<file path="config.mk">
export PLATFORM = ihp-sg13g2
export DESIGN_NAME = sipo_rx
export DESIGN_NICKNAME = d
export VERILOG_FILES = /design/src/rtl/sipo_rx.sv
export SDC_FILE = /design/constraint.sdc
export NUM_CORES = 1
export LEC_CHECK = 0
export BUFFER_PORTS_ARGS = -buffer_cell sg13g2_buf_2
export CAP_MARGIN = 10
export CORE_AREA = 20 20 83 86
export CTS_BUF_LIST = sg13g2_buf_16
export CTS_CLUSTER_DIAMETER = 30
export DETAILED_ROUTE_END_ITERATION = 7
export DIE_AREA = 0 0 103 106
export PLACE_DENSITY = 0.51
export RECOVER_POWER = 50
export SLEW_MARGIN = 10
export SYNTH_ARGS = -nofsm -noshare
export SYNTH_HDL_FRONTEND = slang
export SYNTH_SLANG_ARGS = --single-unit
</file>
<file path="constraint.sdc">
create_clock -name clk -period 1.3 [get_ports clk]
set_input_delay 0.065 -clock clk [delete_from_list [all_inputs] [get_ports clk]]
set_output_delay 0.065 -clock clk [all_outputs]
set_load 0.02 [all_outputs]
</file>
<file path="src/rtl/sipo_rx.sv">
// Serial-in/parallel-out receiver: assembles MSB-first framed words and hands
// them off through a single-entry valid/ready holding register.
module sipo_rx #(
  parameter int WIDTH = 4
) (
  input  logic             clk,
  input  logic             rst,
  input  logic             sin,
  input  logic             sin_en,
  input  logic             sof,
  output logic [WIDTH-1:0] dout,
  output logic             dout_valid,
  input  logic             dout_ready,
  output logic             busy,
  output logic             overrun,
  output logic             frame_err
);

  localparam int CW = $clog2(WIDTH + 1);

  localparam logic [0:0] IDLE  = 1'b0;
  localparam logic [0:0] SHIFT = 1'b1;

  logic [0:0]       state;
  logic [CW-1:0]    cnt;
  logic [WIDTH-1:0] sreg;
  logic [WIDTH-1:0] word;
  logic             restart;
  logic             complete;

  assign word     = {sreg[WIDTH-2:0], sin};
  assign restart  = sin_en & sof;
  // sof always starts a word, so it can never be the completing strobe
  assign complete = sin_en & ~sof & (state == SHIFT) & (cnt == CW'(WIDTH - 1));
  assign busy     = (state == SHIFT);

  always_ff @(posedge clk or negedge rst) begin
    if (!rst) begin
      state     <= IDLE;
      cnt       <= '0;
      sreg      <= '0;
      frame_err <= 1'b0;
    end else begin
      frame_err <= 1'b0;
      if (restart) begin
        sreg      <= {{(WIDTH-1){1'b0}}, sin};
        cnt       <= CW'(1);
        state     <= SHIFT;
        frame_err <= (state == SHIFT);
      end else if (sin_en && state == SHIFT) begin
        sreg <= word;
        if (complete) begin
          cnt   <= '0;
          state <= IDLE;
        end else begin
          cnt <= cnt + CW'(1);
        end
      end
    end
  end

  // Holding register: a completion while the consumer stalls is dropped,
  // never overwriting the word it has not yet taken.
  always_ff @(posedge clk or negedge rst) begin
    if (!rst) begin
      dout       <= '0;
      dout_valid <= 1'b0;
      overrun    <= 1'b0;
    end else begin
      overrun <= 1'b0;
      if (complete) begin
        if (!dout_valid || dout_ready) begin
          dout       <= word;
          dout_valid <= 1'b1;
        end else begin
          overrun <= 1'b1;
        end
      end else if (dout_valid && dout_ready) begin
        dout_valid <= 1'b0;
      end
    end
  end

endmodule

</file>
==> results of run 1 <==
critical path, delay by kind of cell (launching register included):
| family | cells | cell delay [ns] |
|---|---|---|
| flip-flops | 1 | 0.22 |
| multiplexers | 1 | 0.22 |
| AND/OR/NAND/NOR | 2 | 0.46 |
per-layer routing:
layer	GRT usage (%)	routed length, µm
Metal2	5.70	849
Metal3	3.88	771
Metal4	0	26
Metal5	0	0
per-stage QoR:
step | utilization, % | instance area (µm²)
after floorplan | - | 1040
after detailed placement | 30.9 | 1170
after global placement | 30.9 | 1170
after global routing | 34.1 | 1290
final | 34.1 | 1290
after CTS | 34.5 | 1300
kinds of logic (layout without fill, tap and decap cells):
family | count (synthesis) | in the layout | synth area share [%]
buffers and inverters | 3 | 20 | 1.57
multiplexers | 6 | 6 | 10.5
AO/OA/AOI/OAI | 9 | 9 | 8.18
flip-flops | 14 | 14 | 65.9
AND/OR/NAND/NOR | 15 | 15 | 13.9
power groups by stage:
stage / combinational (mW) / clock, mW / sequential (mW)
floorplan: 0.0787 / 0 / 0.778
detailed placement: 0.195 / 0 / 0.748
CTS: 0.196 / 0.457 / 0.743
finish: 0.178 / 0.450 / 0.740
global placement: 0.195 / 0 / 0.748
global route: 0.196 / 0.473 / 0.750
state kept, by name (all words and copies together), names as in the netlist:
| register | count |
|---|---|
| overrun | 1 |
| cnt | 3 |
| dout | 4 |
| dout_valid | 1 |
| sreg | 3 |
| busy | 1 |
| frame_err | 1 |
cell usage in the layout, fill, tap and decap left out, drive strengths merged, types with 2 or more instances in the layout:
cell    count
a21oi       3
a22oi       2
and2        2
buf        17
dfrbpq     14
inv         3
mux2        6
nand2b      5
nor3        2
o21ai       4
worst paths after layout:
check	to	slack, ns	depth (start not counted)
min	sreg[1]	0.14	2
max reg2reg	dout[0]	0.28	3
min in group asynchronous	cnt[1]	0.26	1
max in group asynchronous	dout[1]	0.76	2
min reg2reg	cnt[2]	0.29	2
max	dout[0]	0.28	3
final cells by class:
type	count	area, µm²	area share, %
Multi-Input combinational cell	30	339	26.3
Clock buffer	3	136	10.6
Sequential cell	14	686	53.2
Timing Repair Buffer	14	111	8.59
Inverter	3	16.3	1.27
==> flow_summary_export.csv, run 1 <==
group,metric,value,unit
clocking,cts_setup_buffers,0,
floorplanning,coreArea,3770,µm²
worst_setup_path,reg2reg_from,"busy",
grt,grt_max_degree,9,
power,seqPwrFrac,54.1,%
synthesis,yosysWarnings,1,
timing,period_needed,1.02,ns
worst_setup_path,cp_slowest_stage_delay,0.29,ns
placement,gp_congestion,0.472,
drt,drc,0,
placement,pre_cts_ws,0.279,ns
min_path,holdCritStartpoint,"sof",
synthesis,synth_top_area_cell,"dfrbpq_1",
floorplanning,num_tap_cells,0,
worst_setup_path,crit_arrival,1.02,ns
clocking,ctsResizeCount,0,
timing,fin_skew,0.000306,ns
run,max_cap_viol_count,0,
finish,antenna_cells,0,
clocking,clkTransAtPathRegs,0.02,ns
power,internal_power,1.12,mW
timing,setup_viol_count_final,0,
outcome,outcome,"completed",
floorplanning,rows,16,
clocking,root_buffer,"buf_16",
placement,hpwlAfterDp,1.29,mm
power,powerDensity,1060,nW/µm²
clocking,cts_buffers,3,
timing,max_slew_margin,89.7,%
synthesis,synth_cell_types,15,
finish,layout.nets,72,
floorplanning,initial_utilization,27.6,%
floorplanning,die_w,103,µm
finish,fillers,245,
timing,rsz0062_at_grt,"no",
timing,holdWs,0.144,ns
floorplanning,io_pins,14,
worst_setup_path,crit_path_end_kind,"flip-flop",
synthesis,synth-seq-cells,14,
synthesis,yosysTopAreaCellShare,65.9,%
power,p_sw,0.244,mW
drt,drtPass1Iterations,2,
grt,grt_remaining_overflow,0,
worst_setup_path,setup.worst_path.start,"busy",
synthesis,netlist_top_cells_area,"dfrbpq_1, mux2_1, nand2b_1, o21ai_1, a21oi_1",
synthesis,syn_avg_cell_area,22.2,µm²
grt,gr-usage-all-layers,2.33,%
synthesis,yosysMostFrequentCell,"dfrbpq_1",
drt,vias,387,
power,swShare,17.8,%
worst_setup_path,worstPathMaxFanout,6,
placement,post-place-cells,61,
worst_setup_path,required,1.30,ns
synthesis,synthTopCellsByCount,"dfrbpq_1, mux2_1, nand2b_1",
synthesis,synth_fp_nets,53,
grt,first_global_vias,399,
drt,viasPerCell,6.05,
grt,grt_antenna_before_repair,0,
worst_setup_path,crit_slowest_cell,"nor4_2",
timing,timing.final.crit_share,78.1,%
finish,instances_no_fill,64,
grt,grt_pass1_wl,2.51,mm
clocking,cts.sink_count,14,
clocking,h-tree-depth,1,
clocking,clk_path_buf_depth,2,
synthesis,ys_seq_area_share,65.9,%
clocking,hold_buffers,0,
floorplanning,die_h,106,µm
finish,synthToLayoutAreaGrowth,23.7,%
placement,port_buffers,13,
clocking,clk_latency,0.12,ns
synthesis,syn_inst,47,
power,pwr-share-comb,13.0,%
power,power,1.37,mW
worst_setup_path,criticalPathCategory,"flip-flop to flip-flop",
synthesis,synth_flop_cell,"dfrbpq_1",
power,peakVddDrop,0.00399,V
floorplanning,dieArea,10900,µm²
min_path,min_path_type,"input pin to flip-flop",
timing,setup-tns-final,0,ns
timing,fmax,985,MHz
power,clkPwrFrac,32.9,%
worst_setup_path,start_kind,"flip-flop",
clocking,cts_tree,"built",
synthesis,synthesis.area,1040,µm²
drt,ant_nets,0,
timing,maxSlewViolCount,0,
drt,drt-wirelength-per-cell,25.7,µm
timing,worstMarginPinSlew,0.259,ns
worst_setup_path,cp_cell_sequence,"nand3_1 > nor4_2 > mux2_1",
timing,drv_fanout,0,
timing,fin_ws,0.284,ns
drt,drt_wl_total,1.65,mm
drt,drtIter0Drc,23,
timing,finalHoldViolations,0,
power,leakage,163,nW
finish,drive_gt1_share,14.1,%
Power figures use the tool's default switching activity.
==> run 2, diff against run 1 <==
- ABC_AREA: default -> 1
- PLACE_DENSITY: 0.51 -> 0.52
- clock period: 1.3 -> 0.9 ns (I/O delays scaled with it)
==> run 2 against run 1 <==
Effect of this change:
- first-iteration DRC count is 8.7% lower
- clock power is 44% higher
- combinational power is 100% higher
- maximum frequency is 30% higher
- via count is 5.4% higher
- core utilization is 0.82 points higher
- sequential share of layout area is 1.2 points lower
- die area stayed put
- critical path depth is 3 higher
- sequential power is 54% higher
- critical path type unchanged
- largest power group unchanged
- highest routed layer is now Metal3
==> flow_summary_export.csv, run 2 <==
group,metric,value,unit
synthesis,yosysTopAreaCellShare,66.2,%
finish,reg_top3,"dout x4, cnt x3, sreg x3",
worst_setup_path,crit_slowest_cell,"dfrbpq_1",
floorplanning,coreArea,3770,µm²
min_path,holdCritStartpoint,"sin",
clocking,cts_buffers,3,
min_path,min_path_type,"input pin to flip-flop",
timing,rsz0062_at_grt,"no",
synthesis,synth_top_area_cell,"dfrbpq_1",
clocking,clk_path_buf_depth,2,
floorplanning,die_w,103,µm
drt,viasPerCell,5.44,
worst_setup_path,criticalPathCategory,"flip-flop to flip-flop",
timing,setup-tns-final,0,ns
timing,drv_fanout,0,
timing,max_slew_margin,90.1,%
placement,hpwlAfterDp,1.31,mm
placement,port_buffers,13,
synthesis,synth-simple-area-share,25.0,%
timing,fin_ws,0.116,ns
synthesis,synth-seq-cells,14,
grt,first_global_vias,480,
drt,drtPass1Iterations,3,
finish,drive_gt1_share,21.3,%
floorplanning,rows,16,
power,peakVddDrop,0.00568,V
synthesis,yosysWarnings,1,
finish,multiInputGateArea,328,µm²
synthesis,yosysMostFrequentCell,"nand2_1",
worst_setup_path,crit_arrival,0.79,ns
placement,pre_cts_ws,0.0680,ns
synthesis,synth_flop_cell,"dfrbpq_1",
timing,fmax,1280,MHz
worst_setup_path,required,0.90,ns
synthesis,synth_mux_area_share,1.75,%
worst_setup_path,reg2reg_from,"busy",
finish,seq_area,686,µm²
finish,synthToLayoutAreaGrowth,27.3,%
synthesis,synth_cell_types,15,
clocking,root_buffer,"buf_16",
timing,finalHoldViolations,0,
worst_setup_path,rrSetupSlack,0.12,ns
worst_setup_path,setup.worst_path.start,"busy",
drt,drc,0,
timing,timing.final.crit_share,87.1,%
synthesis,ys_seq_area_share,66.2,%
floorplanning,initial_utilization,27.5,%
drt,dr_wl_metal3,754,µm
clocking,cts.sink_count,14,
worst_setup_path,cp_cell_sequence,"nand2_2 > nor2_2 > nand3_1 > buf_4 > nand2_1 > nand2_1",
timing,worstMarginPinSlew,0.248,ns
synthesis,synth_compound_area_share,3.50,%
synthesis,netlist_top_cells_area,"dfrbpq_1, nand2_1, nand4_1, o21ai_1, inv_1",
run,max_cap_viol_count,0,
floorplanning,num_tap_cells,0,
outcome,outcome,"completed",
synthesis,syn_inst,55,
drt,drt-wirelength-per-cell,22.4,µm
timing,fin_skew,0.000617,ns
finish,final_cell_mix,"nand2_1, dfrbpq_1, buf_2",
grt,grt_antenna_before_repair,0,
floorplanning,io_pins,14,
worst_setup_path,worstPathMaxFanout,5,
placement,gp_congestion,0.464,
placement,post-place-cells,71,
grt,grt_remaining_overflow,0,
synthesis,synthesis.area,1040,µm²
clocking,h-tree-depth,1,
floorplanning,dieArea,10900,µm²
grt,grt_pass1_wl,2.81,mm
timing,setup_viol_count_final,0,
drt,drtIter0Drc,21,
finish,fin_util,35.0,%
clocking,cts_tree,"built",
clocking,hold_buffers,0,
worst_setup_path,cp_slowest_stage_delay,0.22,ns
worst_setup_path,start_kind,"flip-flop",
finish,fillers,249,
finish,layout.nets,83,
synthesis,synth_fp_nets,61,
drt,vias,408,
drt,dr_wl_metal4,0,µm
drt,metal2_length,924,µm
synthesis,synth_comb_area_leader,"simple AND/OR/NAND/NOR gates",
timing,period_needed,0.784,ns
synthesis,synth_xor_area_share,1.40,%
synthesis,syn_avg_cell_area,18.8,µm²
timing,maxSlewViolCount,0,
synthesis,synthTopCellsByCount,"nand2_1, dfrbpq_1, inv_1, nand4_1, o21ai_1",
finish,instances_no_fill,75,
grt,gr-usage-all-layers,2.49,%
floorplanning,die_h,106,µm
finish,largest_reg_flops,4,
power,leakage,160,nW
worst_setup_path,path_common_cell,"nand2_1",
power,powerDensity,1630,nW/µm²
finish,antenna_cells,0,
clocking,clkTransAtPathRegs,0.02,ns
grt,grt_max_degree,9,
finish,regMostFlops,"dout",
drt,drt_wl_total,1.68,mm
drt,ant_nets,0,
clocking,clk_latency,0.12,ns
worst_setup_path,crit_path_end_kind,"flip-flop",
finish,mostFrequentLayoutCell,"nand2_1",
-- run 2: power breakdown --
group | switching (mW) | internal, mW | total (mW)
combinational | 0.213 | 0.147 | 0.360
sequential | 0.0606 | 1.08 | 1.14
clock | 0.164 | 0.485 | 0.650
total | 0.438 | 1.71 | 2.15
-- run 2: cells by family (layout without fill, tap and decap cells) --
family,after synthesis,count (layout)
compound gates,4,4
xor+xnor,1,1
buf+inv,4,24
flops,14,14
mux,1,1
simple gates,31,31
-- run 2: layout make-up --
type	count	share of cell area [%]
sequential	14	52.0
multi-input combinational	37	24.9
timing repair buffer	17	11.1
clock buffer	3	10.3
inverter	4	1.65
-- run 2: final timing paths --
kind | to | depth (start not counted)
worst max-delay path | dout[1] | 6
worst min-delay path | dout[0] | 3
worst max register to register | dout[1] | 6
worst min register to register | cnt[2] | 2
max in group asynchronous | dout[1] | 2
min in group asynchronous | cnt[0] | 1
-- run 2: critical path: cells and delay by family (launching register included) --
family,cells,cell delay [ns]
buffers and inverters,1,0.10
and+or+nand+nor,5,0.34
DFF,1,0.22
-- run 2: stage by stage --
stage	area (µm²)	power, mW	hold WS [ns]
2_1_floorplan	1040	1.36	0.142
3_3_place_gp	1180	1.52	0.246
3_5_place_dp	1180	1.52	0.245
4_1_cts	1310	2.17	0.114
5_1_grt	1320	2.24	0.130
6_report	1320	2.15	0.112
-- run 2: layer usage --
| metal | up-vias | global-route usage (%) | share of wire (%) |
|---|---|---|---|
| Metal5 | - | 0 | 0 |
| Metal4 | 0 | 0 | 0 |
| Metal3 | 0 | 3.75 | 45 |
| Metal2 | 178 | 6.62 | 55 |
| Metal1 | 230 | - | - |
-- run 2: repair_timing --
item / CTS / global route
gates resized for setup: 0 / 1
endpoints found under the setup margin: 0 / 4
setup buffers: 0 / 1
